### config.mk
export PLATFORM = asap7
export DESIGN_NAME = rx_pol_ctrl
export DESIGN_NICKNAME = d
export VERILOG_FILES = /design/src/rtl/rx_pol_ctrl.sv
export SDC_FILE = /design/constraint.sdc
export NUM_CORES = 1
export LEC_CHECK = 0
export BUFFER_PORTS_ARGS = -buffer_cell BUFx2_ASAP7_75t_R
export CAP_MARGIN = 0
export CORE_MARGIN = 1
export CORE_UTILIZATION = 60
export CORNER = TC
export DETAILED_ROUTE_END_ITERATION = 6
export PLACE_DENSITY = 0.8
export SLEW_MARGIN = 30
export SYNTH_ARGS = -nofsm -noshare
export SYNTH_HDL_FRONTEND = slang
export SYNTH_SLANG_ARGS = --single-unit
### constraint.sdc
# times in ps, capacitances in fF
create_clock -name i_clk -period 720 [get_ports i_clk]
set_input_delay 144 -clock i_clk [delete_from_list [all_inputs] [get_ports i_clk]]
set_output_delay 144 -clock i_clk [all_outputs]
set_load 2 [all_outputs]
### src/rtl/rx_pol_ctrl.sv
// rx_pol_ctrl: sequencer for the RX polarity adjuster.
// Walks IDLE -> SETTLE -> ACQUIRE -> LOCKED and retries through BACKOFF
// after each acquisition timeout. After MAX_RETRY retries it parks in FAIL
// until i_restart. All outputs come straight from flops, so every output
// reflects the state and inputs sampled at the previous clock edge.
module rx_pol_ctrl #(
  parameter int unsigned SETTLE_CYC  = 64,
  parameter int unsigned ACQ_TIMEOUT = 4096,
  parameter int unsigned BACKOFF_CYC = 256,
  parameter int unsigned MAX_RETRY   = 3,
  parameter int unsigned CNT_W       = 13
) (
  input  logic       i_clk,
  input  logic       i_rst_n,
  input  logic       i_enable,
  input  logic       i_restart,
  input  logic       i_cont_mode,
  input  logic       i_force_en,
  input  logic       i_force_val,
  input  logic       i_pol_done,
  input  logic       i_pol_status,
  output logic       o_pol_adj_en,
  output logic       o_pol_cont_adj,
  output logic       o_pol_ow,
  output logic       o_pol_ow_val,
  output logic       o_locked,
  output logic       o_fail,
  output logic       o_lock_lost,
  output logic       o_pol_flip,
  output logic       o_lock_pol,
  output logic [3:0] o_retry_cnt,
  output logic [2:0] o_state
);

  // State encoding is visible on o_state, so the values are fixed.
  localparam logic [2:0] ST_IDLE    = 3'd0;
  localparam logic [2:0] ST_SETTLE  = 3'd1;
  localparam logic [2:0] ST_ACQUIRE = 3'd2;
  localparam logic [2:0] ST_LOCKED  = 3'd3;
  localparam logic [2:0] ST_BACKOFF = 3'd4;
  localparam logic [2:0] ST_FAIL    = 3'd5;

  // Terminal counts for the timed states.
  localparam logic [CNT_W-1:0] SETTLE_LAST  = CNT_W'(SETTLE_CYC - 1);
  localparam logic [CNT_W-1:0] ACQ_LAST     = CNT_W'(ACQ_TIMEOUT - 1);
  localparam logic [CNT_W-1:0] BACKOFF_LAST = CNT_W'(BACKOFF_CYC - 1);
  localparam logic [CNT_W-1:0] CNT_MAX      = {CNT_W{1'b1}};
  localparam logic [3:0]       RETRY_LAST   = 4'(MAX_RETRY);

  // Sequencer state.
  logic [2:0]       state_reg;
  logic [2:0]       state_next;
  logic [CNT_W-1:0] cnt_reg;
  logic [CNT_W-1:0] cnt_next;
  logic [3:0]       retry_reg;
  logic [3:0]       retry_next;
  logic             lock_pol_reg;
  logic             lock_pol_next;

  // Registered outputs.
  logic             adj_en_reg;
  logic             cont_adj_reg;
  logic             ow_reg;
  logic             ow_val_reg;
  logic             locked_reg;
  logic             fail_reg;
  logic             lock_lost_reg;
  logic             flip_reg;

  // Next-cycle values of the pulse and decode outputs.
  logic             adj_en_next;
  logic             lock_lost_next;
  logic             flip_next;
  logic             timed_out;

  assign timed_out = (cnt_reg == ACQ_LAST);

  // Next-state, counter, retry and latched-polarity logic.
  always_comb begin
    state_next     = state_reg;
    retry_next     = retry_reg;
    lock_pol_next  = lock_pol_reg;
    lock_lost_next = 1'b0;
    flip_next      = 1'b0;

    if (!i_enable) begin
      // Dropping enable abandons the sequence from any state.
      state_next    = ST_IDLE;
      retry_next    = 4'd0;
      lock_pol_next = 1'b0;
    end else begin
      case (state_reg)
        ST_IDLE: begin
          state_next = ST_SETTLE;
        end
        ST_SETTLE: begin
          if (cnt_reg == SETTLE_LAST) begin
            state_next = ST_ACQUIRE;
          end
        end
        ST_ACQUIRE: begin
          // A lock reported on the timeout cycle still counts as a lock.
          if (i_pol_done) begin
            state_next    = ST_LOCKED;
            lock_pol_next = i_pol_status;
            retry_next    = 4'd0;
          end else if (timed_out) begin
            if (retry_reg == RETRY_LAST) begin
              state_next = ST_FAIL;
            end else begin
              state_next = ST_BACKOFF;
              retry_next = retry_reg + 4'd1;
            end
          end
        end
        ST_LOCKED: begin
          if (!i_pol_done) begin
            state_next     = ST_ACQUIRE;
            lock_lost_next = 1'b1;
          end else if (i_pol_status != lock_pol_reg) begin
            // Flip pulse and the new latched polarity appear together.
            flip_next     = 1'b1;
            lock_pol_next = i_pol_status;
          end
        end
        ST_BACKOFF: begin
          if (cnt_reg == BACKOFF_LAST) begin
            state_next = ST_ACQUIRE;
          end
        end
        ST_FAIL: begin
          if (i_restart) begin
            state_next = ST_SETTLE;
            retry_next = 4'd0;
          end
        end
        default: begin
          state_next = ST_IDLE;
          retry_next = 4'd0;
        end
      endcase
    end

    // Counter restarts on every state entry. States that can dwell
    // indefinitely (IDLE, LOCKED, FAIL) saturate instead of wrapping.
    if (!i_enable || (state_next != state_reg)) begin
      cnt_next = '0;
    end else if (cnt_reg == CNT_MAX) begin
      cnt_next = cnt_reg;
    end else begin
      cnt_next = cnt_reg + 1'b1;
    end

    adj_en_next = (state_next == ST_ACQUIRE) || (state_next == ST_LOCKED);
  end

  // State, counter and output registers with synchronous active-low reset.
  always_ff @(posedge i_clk) begin
    if (!i_rst_n) begin
      state_reg     <= ST_IDLE;
      cnt_reg       <= '0;
      retry_reg     <= 4'd0;
      lock_pol_reg  <= 1'b0;
      adj_en_reg    <= 1'b0;
      cont_adj_reg  <= 1'b0;
      ow_reg        <= 1'b0;
      ow_val_reg    <= 1'b0;
      locked_reg    <= 1'b0;
      fail_reg      <= 1'b0;
      lock_lost_reg <= 1'b0;
      flip_reg      <= 1'b0;
    end else begin
      state_reg     <= state_next;
      cnt_reg       <= cnt_next;
      retry_reg     <= retry_next;
      lock_pol_reg  <= lock_pol_next;
      adj_en_reg    <= adj_en_next;
      cont_adj_reg  <= i_cont_mode & adj_en_next;
      ow_reg        <= i_force_en;
      ow_val_reg    <= i_force_val;
      locked_reg    <= (state_next == ST_LOCKED);
      fail_reg      <= (state_next == ST_FAIL);
      lock_lost_reg <= lock_lost_next;
      flip_reg      <= flip_next;
    end
  end

  assign o_pol_adj_en   = adj_en_reg;
  assign o_pol_cont_adj = cont_adj_reg;
  assign o_pol_ow       = ow_reg;
  assign o_pol_ow_val   = ow_val_reg;
  assign o_locked       = locked_reg;
  assign o_fail         = fail_reg;
  assign o_lock_lost    = lock_lost_reg;
  assign o_pol_flip     = flip_reg;
  assign o_lock_pol     = lock_pol_reg;
  assign o_retry_cnt    = retry_reg;
  assign o_state        = state_reg;

endmodule

Word level (Yosys, flattened, before mapping). Cells that the tools add are included.

Flip-flop bits (word level): 29. Bits of input ports: 9. Output and inout bits: 16. Logic and storage cells: 70.

$add $sub $neg: 2. Equal/unequal tests: 21. Mux-type cells: 20. Bitwise operators: 3. Reduce and logical (&&, ||, !) cells: 12.

Operators with widths (count): 2-to-1 mux 3 bit (7); case mux 3 bit (6 select lines) (1); 2-to-1 mux 4 bit (4); adder 13 x 1 -> 13 bit (second input constant) (1); equality test 13 x 12 -> 1 bit (second input constant) (1); equality test 13 bit (second input constant) (1); equality test 13 x 6 -> 1 bit (second input constant) (1); equality test 13 x 8 -> 1 bit (second input constant) (1); equality test 3 x 2 -> 1 bit (second input constant) (4); case mux 4 bit (3 select lines) (1); AND reduction 4 bit (3); equality test 3 bit (second input constant) (3); inequality test 2 bit (second input constant) (4); 2-to-1 mux 1 bit (6); inequality test 3 bit (second input constant) (2); adder 4 x 1 -> 4 bit (second input constant) (1); equality test 4 x 2 -> 1 bit (second input constant) (1); OR reduction 4 bit (1); equality test 3 x 1 -> 1 bit (second input constant) (1); zero test 3 bit (1); inequality test 3 bit (1); AND reduction 3 bit (1); logical OR 1 bit (2); inverter 1 bit (2); other kinds (7) (7).

Depth between registers and ports, before layout. Gate-level depths: netlist of the first run.

Word-level depth: 9. Gate-level depth with buffers: 7. Gate-level depth less buffers: 5.

Worst setup path before layout of the first run. OpenSTA, ideal clock, no wires.

Path type: in2reg. Start point: input i_pol_done. End point: register cnt_reg[4]. Library setup time: 20.5 ps. Arrival: 304.7 ps. Required time: 699.5 ps. Slack: 394.8 ps. Cell stages on the path: 6. Path buffers: 1. Cell sequence: INVx1 -> OR3x1 -> AND3x1 -> AO211x2 -> BUFx6f -> AND4x2.

Longest elaborated chain between the ends: 6. Elaborated cells between the ends (all ways): 7. Classes of those cells: 1 x eq/ne; 4 x mux; 2 x reduce/logical.

RTL lines: from (decl) (line 20) `input logic i_pol_done,`; 2-to-1 mux 3 bit, on equally long branches (line 117, 103); case mux 3 bit (6 select lines) (*) (line 92) `case (state_reg)`; 2-to-1 mux 3 bit (*) (line 86) `if (!i_enable) begin`; inequality test 3 bit (*) (line 146) `if (!i_enable || (state_next != state_reg)) begin`; logical OR 1 bit (*) (line 146); OR reduction 2 bit (no source line) (*); to (signal assigned) (line 174) `cnt_reg <= cnt_next;`; to (decl) (line 53) `logic [CNT_W-1:0] cnt_reg;`.

Mark *: on every way between the ends. The rest lies on a longest branch, timed or not. A chain may end at the register's enable or synchronous reset.

Final worst setup path of the first run.
Start point: register cnt_reg[1]. End point: register cnt_reg[11].

Longest elaborated chain between the ends: 8. Elaborated cells between the ends (all ways): 14. Classes of those cells: 1 x add/sub; 5 x eq/ne; 6 x mux; 2 x reduce/logical.

RTL lines: equality test 13 x 12 -> 1 bit (line 76) `assign timed_out = (cnt_reg == ACQ_LAST);`; 2-to-1 mux 3 bit (line 107) `end else if (timed_out) begin`; 2-to-1 mux 3 bit (line 103) `if (i_pol_done) begin`; case mux 3 bit (6 select lines) (line 92); 2-to-1 mux 3 bit (line 86); inequality test 3 bit (line 146); logical OR 1 bit (line 146); OR reduction 2 bit (no source line).

Several ways; a longest one is shown, not always the timed one.

==> flow_metrics.env, run 1 <==
export IMPL_status="finished clean"
export IMPL_synth_simple_gate_area_share=0.364
export IMPL_yosysWarnings=1
export IMPL_hold_viol=0
export IMPL_combPwrFrac=0.072
export IMPL_power_switching_mw=0.0170
export IMPL_wl_per_cell_um=1.52
export IMPL_syn_to_final_growth_pct=11.5
export IMPL_worst_setup_path_type="reg2reg"
export IMPL_fp_dieH_um=8.03
export IMPL_hold_path_class="reg2reg"
export IMPL_fin_crit_ps=360
export IMPL_swShare=0.243
export IMPL_whs_ps=57.6
export IMPL_crit_chain="OR4x1, OR4x1, OR5x1, AO211x2, AND5x1"
export IMPL_dp_hpwl_um=275
export IMPL_synth_largest_area_cell="DFFHQNx1"
export IMPL_relSlewSlack=0.739
export IMPL_nets=203
export IMPL_drv_cap=0
export IMPL_synth_comb_area_leader="simple AND/OR/NAND/NOR gates"
export IMPL_internal_power_mw=0.0529
export IMPL_gp_congestion=0.493
export IMPL_grt_pass1_wl_um=607
export IMPL_final_max_slew_viol_count=0
export IMPL_irDropWorstVdd_mv=1.01
export IMPL_drcViolationCount=0
export IMPL_worst_pin_slew_ps=83.4
export IMPL_largest_reg_flops=13
export IMPL_root_buffer="BUFx2"
export IMPL_ys_types=29
export IMPL_seq_power_share=0.661
export IMPL_num_rows=22
export IMPL_critPathLaunchType="flop"
export IMPL_multi_input_area_um2=11.7
export IMPL_grt_overflow=0
export IMPL_fp_dieArea_um2=64.4
export IMPL_synthArstFlopShare=0
export IMPL_fin_area_um2=24.3
export IMPL_synth_compound_area_frac=0.138
export IMPL_area_sequential_um2=8.16
export IMPL_start_util=0.612
export IMPL_path_max_fanout=13
export IMPL_arrival_ps=413
export IMPL_num_vias=1544
export IMPL_coreArea_um2=35.6
export IMPL_clock_sinks=28
export IMPL_port_buffers=24
export IMPL_ys_seq_elements=28
export IMPL_grt_usage=0.0696
export IMPL_synth_xor_area_frac=0.0368
export IMPL_synth_flop_cell="DFFHQNx1"
export IMPL_powerDensity_nw_per_um2=2880
export IMPL_worstSkewPairLatency_ps=53
export IMPL_drt_total_wl_um=361
export IMPL_dp_slack_ps=358
export IMPL_die_w_um=8.03
export IMPL_clock_skew_final_ps=6.74
export IMPL_grt_start_max_net_pins=17
export IMPL_drt_initial_drc_count=48
export IMPL_syn_area_per_cell_um2=0.125
export IMPL_synthCells=174
export IMPL_cpMaxStageDelayCell="OR4x1"
export IMPL_clock_power_share=0.268
export IMPL_ctsResizeCount=0
export IMPL_fin_setup_tns_ps=0
export IMPL_holdBufCountCts=0
export IMPL_drive_gt1_frac=0.332
export IMPL_rsz0062_at_grt="no"
export IMPL_required_ps=773
export IMPL_synthAdderAreaFrac=0
export IMPL_numCtsBuffers=3
export IMPL_max_freq_mhz=2780
export IMPL_fillCellCount=199
export IMPL_diodes=0
export IMPL_dpl_instance_area_um2=24.0
export IMPL_synthesis_area_um2=21.8
export IMPL_drtPass1Iterations=3
export IMPL_crit_path_frequent_cell="OR4x1"
export IMPL_cp_slowest_stage_delay_ps=76
export IMPL_leakage_nw=21.6
export IMPL_io_pins=25
export IMPL_cts_clk_slew_worst_paths_ps=49
export IMPL_synth_nets=183
export IMPL_antenna_left=0
export IMPL_endpoint_kind="flop"
export IMPL_synth_top_area_frac=0.375
export IMPL_via_per_inst=6.51
export IMPL_postCtsSetupBuffers=0
export IMPL_setup_viol=0
export IMPL_grt_pass1_vias=1465
export IMPL_timing_final_crit_share=0.499
export IMPL_synth_area_leaders="DFFHQNx1 37%, OR3x1 5.2%, AND3x1 4.8%"
export IMPL_cts_tree="built"
export IMPL_cts_buffer_depth=2
export IMPL_ys_seq_area_frac=0.375
export IMPL_cts_max_level=1
export IMPL_worst_slack_ps=360
==> critical path, delay by kind of cell, from the launching register on <==
| kind | cells | cell delay [ps] |
|---|---|---|
| AOI/OAI and AO/OA | 1 | 44 |
| and+or+nand+nor | 4 | 242 |
| DFF | 1 | 72 |
==> through the flow <==
stage | std cells | utilization | power (mW)
after floorplan | 174 | - | 0.0524
after global placement | 233 | 0.674 | 0.0533
after detailed placement | 233 | 0.674 | 0.0534
after CTS | 237 | 0.683 | 0.0701
after global routing | 237 | 0.683 | 0.0716
final | 237 | 0.683 | 0.0700
==> cell families (layout without fill, tap and decap cells) <==
family,after synthesis,after routing
flip-flops,28,28
AO/OA/AOI/OAI,27,27
AND/OR/NAND/NOR,81,81
XOR/XNOR,5,5
buffers and inverters,33,52
==> worst paths after layout <==
kind	from	cells past startpoint	to	slack, ps
max	cnt_reg[1]	5	cnt_reg[11]	360
min	o_retry_cnt[2]	1	o_retry_cnt[2]	58
max reg2reg	cnt_reg[1]	5	cnt_reg[11]	360
min reg2reg	o_retry_cnt[2]	1	o_retry_cnt[2]	58
==> synth_stat cells (6+ instances only) <==
cell type,instances
NAND2x1,9
INVx1,22
DFFHQNx1,28
AND5x1,7
AND2x2,11
OR4x1,6
OA21x2,8
OR3x1,13
BUFx2,6
AND3x1,12
AO21x1,6
NOR2x1,6
==> power groups by stage <==
stage	clock (mW)	combinational, mW	sequential [mW]
2_1_floorplan	0	0.00427	0.0481
3_3_place_gp	0	0.00491	0.0484
3_5_place_dp	0	0.00501	0.0484
4_1_cts	0.0189	0.00503	0.0462
5_1_grt	0.0200	0.00528	0.0463
6_report	0.0187	0.00501	0.0462
==> layer usage <==
metal | global-route usage | routed length [um] | vias to the layer above
M1 | - | - | 648
M2 | 0.148 | 143 | 808
M3 | 0.142 | 178 | 70
M4 | 0.0258 | 29 | 18
M5 | 0.0225 | 11 | 0
M6 | 0 | 0 | 0
M7 | 0 | 0 | -
==> placed cells by master (no fill, tap or decap), types with 6 or more instances in the layout <==
cell	instances
AND2x2	11
AND3x1	12
AND5x1	7
AO21x1	6
BUFx2	27
DFFHQNx1	28
INVx1	22
NAND2x1	9
NOR2x1	6
OA21x2	8
OR3x1	13
OR4x1	6
==> final cells by class <==
type,instances,area share
clock buffers,3,0.00900
clock inverters,1,0.00300
inverters,24,0.0444
multi-input cells,113,0.483
flip-flops and latches,28,0.336
well taps,44,0.0528
repair buffers,24,0.0720
Note: power is estimated with default switching activity, not from simulation.
==> run 2, diff against run 1 <==
--- a/config.mk
+++ b/config.mk
@@ -8,10 +8,10 @@
 export BUFFER_PORTS_ARGS = -buffer_cell BUFx2_ASAP7_75t_R
 export CAP_MARGIN = 0
 export CORE_MARGIN = 1
-export CORE_UTILIZATION = 60
+export CORE_UTILIZATION = 51
 export CORNER = TC
 export DETAILED_ROUTE_END_ITERATION = 6
-export PLACE_DENSITY = 0.8
+export PLACE_DENSITY = 0.73
 export SLEW_MARGIN = 30
 export SYNTH_ARGS = -nofsm -noshare
 export SYNTH_HDL_FRONTEND = slang
==> constraint.sdc (replaced) <==
# times in ps, capacitances in fF
create_clock -name i_clk -period 300 [get_ports i_clk]
set_input_delay 60 -clock i_clk [delete_from_list [all_inputs] [get_ports i_clk]]
set_output_delay 60 -clock i_clk [all_outputs]
set_load 2 [all_outputs]
==> run 2 against run 1 <==
Against the previous run: non-clock buffer count rose by 18; critical endpoint unchanged; register-to-register slack lost 360 ps; combinational power increased to 2.7 times the previous value; sequential cell count did not move; sequential share of layout area is 2.0 points lower; die area grew 13%; worst hold slack got worse by 39 ps; maximum frequency increased by 21%; clock-buffer cell count unchanged.
==> flow_metrics.env, run 2 (same netlist as run 1, synthesis figures left out) <==
export IMPL_grt_use_m3=0.150
export IMPL_start_util=0.542
export IMPL_cts_buffer_depth=2
export IMPL_num_rows=23
export IMPL_cts_max_level=1
export IMPL_grt_pass1_wl_um=671
export IMPL_port_buffers=24
export IMPL_fillCellCount=232
export IMPL_largest_reg_flops=13
export IMPL_drcViolationCount=0
export IMPL_grt_start_max_net_pins=15
export IMPL_irDropWorstVdd_mv=2.40
export IMPL_numCtsBuffers=3
export IMPL_syn_to_final_growth_pct=18.7
export IMPL_num_vias=1655
export IMPL_io_pins=25
export IMPL_whs_ps=18.6
export IMPL_wl_per_cell_um=1.57
export IMPL_worst_pin_slew_ps=57.8
export IMPL_use_m4=0.0183
export IMPL_ff2ff_setup_slack_ps=3
export IMPL_grtUsagem2=0.161
export IMPL_holdPathEnd="o_pol_ow"
export IMPL_dpl_instance_area_um2=25.6
export IMPL_busiest_layer="M2"
export IMPL_antenna_left=0
export IMPL_grt_usage=0.0728
export IMPL_ctsResizeCount=0
export IMPL_dp_hpwl_um=308
export IMPL_worstSkewPairLatency_ps=52
export IMPL_coreArea_um2=40.2
export IMPL_postCtsSetupBuffers=0
export IMPL_relSlewSlack=0.819
export IMPL_dr_wl_m3_um=197
export IMPL_cts_tree="built"
export IMPL_fp_dieArea_um2=72.9
export IMPL_status="finished clean"
export IMPL_setup_viol=0
export IMPL_endpoint_kind="flop"
export IMPL_powerDensity_nw_per_um2=6440
export IMPL_via_per_inst=6.46
export IMPL_wl_m4_um=37
export IMPL_rr_worst_depth=5
export IMPL_holdBufCountCts=0
export IMPL_rr_endpoint="cnt_reg[11]"
export IMPL_final_max_slew_viol_count=0
export IMPL_root_buffer="BUFx2"
export IMPL_fp_dieH_um=8.54
export IMPL_die_w_um=8.54
export IMPL_crit_reg2reg_launch="cnt_reg[7]"
export IMPL_drive_gt1_frac=0.386
export IMPL_drt_initial_drc_count=25
export IMPL_fin_area_um2=25.9
export IMPL_worst_slack_ps=3.36
export IMPL_fin_setup_tns_ps=0
export IMPL_arrival_ps=353
export IMPL_final_cell_mix="28 x DFFHQNx1, 27 x BUFx2, 22 x INVx1"
export IMPL_worst_setup_path_type="reg2reg"
export IMPL_drv_cap=0
export IMPL_cts_clk_slew_worst_paths_ps=45
export IMPL_required_ps=356
export IMPL_gp_congestion=0.491
export IMPL_max_freq_mhz=3370
export IMPL_grt_pass1_vias=1575
export IMPL_hold_viol=0
export IMPL_dp_slack_ps=10.7
export IMPL_hold_path_depth=2
export IMPL_critPathLaunchType="flop"
export IMPL_layout_commonest_cell="DFFHQNx1"
export IMPL_leakage_nw=25.2
export IMPL_drt_total_wl_um=403
export IMPL_fin_crit_ps=297
export IMPL_holdCritStartpoint="i_force_en"
export IMPL_drtPass1Iterations=4
export IMPL_final_util=0.643
export IMPL_diodes=0
export IMPL_path_max_fanout=13
export IMPL_timing_final_crit_share=0.989
export IMPL_grt_overflow=0
export IMPL_clock_sinks=28
export IMPL_clock_skew_final_ps=5.17
export IMPL_hold_path_class="in2reg"
export IMPL_rsz0062_at_grt="no"
export IMPL_nets=221
export IMPL_wl_m2_um=157
run 2: cell type report:
type / instances / area [um2] / area share
clock buffer: 3 / 0.219 / 0.00846
sequential: 28 / 8.16 / 0.316
multi-input combinational: 113 / 11.7 / 0.454
inverter: 24 / 1.08 / 0.0417
timing repair buffer: 42 / 3.32 / 0.129
tap: 46 / 1.34 / 0.0519
run 2: per-stage QoR:
step / instances / power (mW)
after floorplan: 174 / 0.126
after global placement: 253 / 0.129
after detailed placement: 253 / 0.129
after CTS: 256 / 0.167
after global routing: 256 / 0.170
final: 256 / 0.166
run 2: power breakdown:
group	switching [mW]	internal [mW]
Sequential	0.000429	0.110
Combinational	0.00773	0.00573
Clock	0.0321	0.0105
run 2: critical path, cell delays in order (launching register included):
cell and delay [ps]:
DFFHQNx1 64, OR4x2 48, OR4x1 51, OR5x1 59, AO211x2 43, AND5x1 32
run 2: routing by layer:
layer  part of all wire  vias up
M3                 0.49       91
M6                    0        0
M4                0.092       15
M2                 0.39      866
M5                0.027        0
M1                    -      683
M7                    0        -
run 2: worst max path at each step:
| stage | from | end | slack [ps] | cells past startpoint |
|---|---|---|---|---|
| final | cnt_reg[7] | cnt_reg[11] | 3 | 5 |
| after global routing | cnt_reg[11] | cnt_reg[6] | 0.7 | 5 |
| after global placement | cnt_reg[3] | cnt_reg[11] | 12 | 5 |
| after floorplan | cnt_reg[4] | cnt_reg[4] | -12 | 7 |
| after detailed placement | cnt_reg[5] | cnt_reg[11] | 11 | 5 |
| after CTS | cnt_reg[11] | cnt_reg[6] | 7 | 5 |
==> run 3, diff against run 2 <==
--- a/config.mk
+++ b/config.mk
@@ -5,13 +5,14 @@
 export SDC_FILE = /design/constraint.sdc
 export NUM_CORES = 1
 export LEC_CHECK = 0
+export ABC_AREA = 1
 export BUFFER_PORTS_ARGS = -buffer_cell BUFx2_ASAP7_75t_R
 export CAP_MARGIN = 0
-export CORE_MARGIN = 1
-export CORE_UTILIZATION = 51
+export CORE_MARGIN = 0.75
+export CORE_UTILIZATION = 52
 export CORNER = TC
 export DETAILED_ROUTE_END_ITERATION = 6
-export PLACE_DENSITY = 0.73
+export PLACE_DENSITY = 0.77
 export SLEW_MARGIN = 30
 export SYNTH_ARGS = -nofsm -noshare
 export SYNTH_HDL_FRONTEND = slang
==> run 3 against run 2 <==
Against the previous run: clock-buffer cell count unchanged; sequential power about the same; clock skew up 0.78 ps; register-to-register slack better by 8 ps; die area down 0.12%; total power up 8.3%; worst hold slack worse by 3.1 ps; maximum frequency up 2.7%; routed wire length down 11%; critical path depth up 4.
==> flow_metrics.env, run 3 <==
export IMPL_status="finished clean"
export IMPL_num_rows=25
export IMPL_fin_area_um2=30.6
export IMPL_arrival_ps=326
export IMPL_synth_top_area_frac=0.317
export IMPL_cts_clk_slew_worst_paths_ps=51
export IMPL_synth_flop_cell="DFFHQNx1"
export IMPL_largest_reg_flops=13
export IMPL_worst_pin_slew_ps=55.9
export IMPL_cts_max_level=1
export IMPL_yosysWarnings=1
export IMPL_drcViolationCount=0
export IMPL_place_inst=273
export IMPL_timing_final_crit_share=0.963
export IMPL_drv_cap=0
export IMPL_grt_overflow=0
export IMPL_hold_path_class="in2reg"
export IMPL_holdBufCountCts=0
export IMPL_required_ps=338
export IMPL_critPathLaunchType="flop"
export IMPL_synthesis_area_um2=25.7
export IMPL_die_w_um=8.53
export IMPL_stdcell_count=286
export IMPL_relSlewSlack=0.825
export IMPL_root_buffer="BUFx2"
export IMPL_leakage_nw=28.7
export IMPL_drt_total_wl_um=359
export IMPL_synthCells=190
export IMPL_diodes=0
export IMPL_cts_buffer_depth=2
export IMPL_coreArea_um2=47.4
export IMPL_grt_usage=0.0662
export IMPL_via_per_inst=5.52
export IMPL_start_util=0.543
export IMPL_cp_num_buf_inv=1
export IMPL_clock_skew_final_ps=5.95
export IMPL_endpoint_kind="flop"
export IMPL_wl_m4_um=23
export IMPL_io_pins=25
export IMPL_cpMaxStageDelayCell="DFFHQNx1"
export IMPL_worstSkewPairLatency_ps=54
export IMPL_num_vias=1579
export IMPL_whs_ps=15.4
export IMPL_yosysMostFrequentCell="NOR2x1"
export IMPL_syn_to_final_growth_pct=19.1
export IMPL_ys_seq_elements=28
export IMPL_synth_nets=199
export IMPL_drive_gt1_frac=0.424
export IMPL_drt_initial_drc_count=4
export IMPL_final_max_slew_viol_count=0
export IMPL_ys_types=27
export IMPL_rr_endpoint="cnt_reg[0]"
export IMPL_path_delay_family="simple AND/OR/NAND/NOR gates"
export IMPL_final_cell_mix="29 x NOR2x1, 28 x DFFHQNx1, 27 x INVx1, 27 x BUFx2"
export IMPL_grt_start_max_net_pins=17
export IMPL_clock_sinks=28
export IMPL_cp_slowest_stage_delay_ps=68
export IMPL_antenna_left=0
export IMPL_port_buffers=24
export IMPL_layout_commonest_cell="NOR2x1"
export IMPL_hold_viol=0
export IMPL_ctsResizeCount=0
export IMPL_cts_tree="built"
export IMPL_grt_pass1_wl_um=597
export IMPL_dpl_instance_area_um2=29.6
export IMPL_fp_dieArea_um2=72.8
export IMPL_drtPass1Iterations=2
export IMPL_powerDensity_nw_per_um2=5890
export IMPL_fp_dieH_um=8.53
export IMPL_synth_common_cells="29 x NOR2x1, 28 x DFFHQNx1, 27 x INVx1"
export IMPL_syn_area_per_cell_um2=0.135
export IMPL_wl_per_cell_um=1.26
export IMPL_gp_congestion=0.557
export IMPL_holdCritStartpoint="i_force_val"
export IMPL_worst_setup_path_type="reg2reg"
export IMPL_synthArstFlopShare=0
export IMPL_path_max_fanout=6
export IMPL_dr_wl_m3_um=181
export IMPL_rr_worst_depth=9
export IMPL_crit_chain="NOR2x1, NAND2x2, NOR2x2, NAND2x2, OAI21x1, OAI21x1, XOR2x2, BUFx6f, NOR3x1"
export IMPL_setup_viol=0
export IMPL_holdPathEnd="o_pol_ow_val"
export IMPL_ys_seq_area_frac=0.317
export IMPL_irDropWorstVdd_mv=1.69
export IMPL_dp_hpwl_um=290
export IMPL_grt_pass1_vias=1442
export IMPL_hold_path_depth=2
export IMPL_crit_reg2reg_launch="cnt_reg[3]"
export IMPL_nets=246
export IMPL_ff2ff_setup_slack_ps=11
export IMPL_fin_crit_ps=289
export IMPL_numCtsBuffers=3
export IMPL_wl_m2_um=143
export IMPL_synth_largest_area_cell="DFFHQNx1"
export IMPL_synth_area_leaders="DFFHQNx1 32%, NOR3x2 11%, NOR2x1 9.9%"
export IMPL_max_freq_mhz=3460
## run 3: per-layer routing
layer  GRT usage  share of wire
M2         0.141           0.40
M3         0.139           0.50
M4        0.0154          0.064
M5        0.0224          0.031
M6             0              0
M7             0              0
## run 3: how the worst max path moves through the flow
stage                    start           to  slack [ps]  cells after the start
floorplan           cnt_reg[0]  cnt_reg[12]           8                      9
global placement    cnt_reg[0]   cnt_reg[0]          11                      9
detailed placement  cnt_reg[0]   cnt_reg[0]           5                      9
CTS                 cnt_reg[1]  cnt_reg[10]        0.09                      9
global route        cnt_reg[3]   cnt_reg[0]        -0.2                      9
finish              cnt_reg[3]   cnt_reg[0]          11                      9
## run 3: through the flow
stage	setup TNS [ps]	total power, mW	util	setup slack [ps]
finish	0	0.180	0.646	11.2
CTS	0	0.181	0.632	0.0943
global route	-0.231	0.185	0.646	-0.231
global placement	0	0.138	0.624	11.4
detailed placement	0	0.139	0.624	4.87
floorplan	0	0.134	-	8.20
## run 3: power by group
part           internal (mW)  switching (mW)  total (mW)
clock network         0.0119          0.0347      0.0467
registers              0.110        0.000877       0.111
logic                0.00816          0.0143      0.0225
## run 3: cells by family after synthesis
logic type / share of synthesized area
and+or+nand+nor: 0.439
DFF: 0.317
buffers and inverters: 0.0862
xor gates and xnor gates: 0.0686
AOI/OAI and AO/OA: 0.0884
## run 3: cell type report
type	count	area, um2
fillers	262	16.8
clock buffers	3	0.219
clock inverters	1	0.0729
well taps	50	1.46
multi-input cells	127	15.3
inverters	31	1.53
repair buffers	46	3.85
flip-flops and latches	28	8.16
## run 3: worst reg2reg max path: cells and delay by family, from the launching register on
family	cells	stage delay, ps
compound gates	2	34
xor+xnor	1	36
buf+inv	1	30
flops	1	68
simple gates	5	105
## run 3: timing repair
item	CTS	global route
setup buffers	1	8
gates cloned	0	0
pin swaps	0	5
endpoints found under the hold margin	0	0
endpoints found under the setup margin	2	12
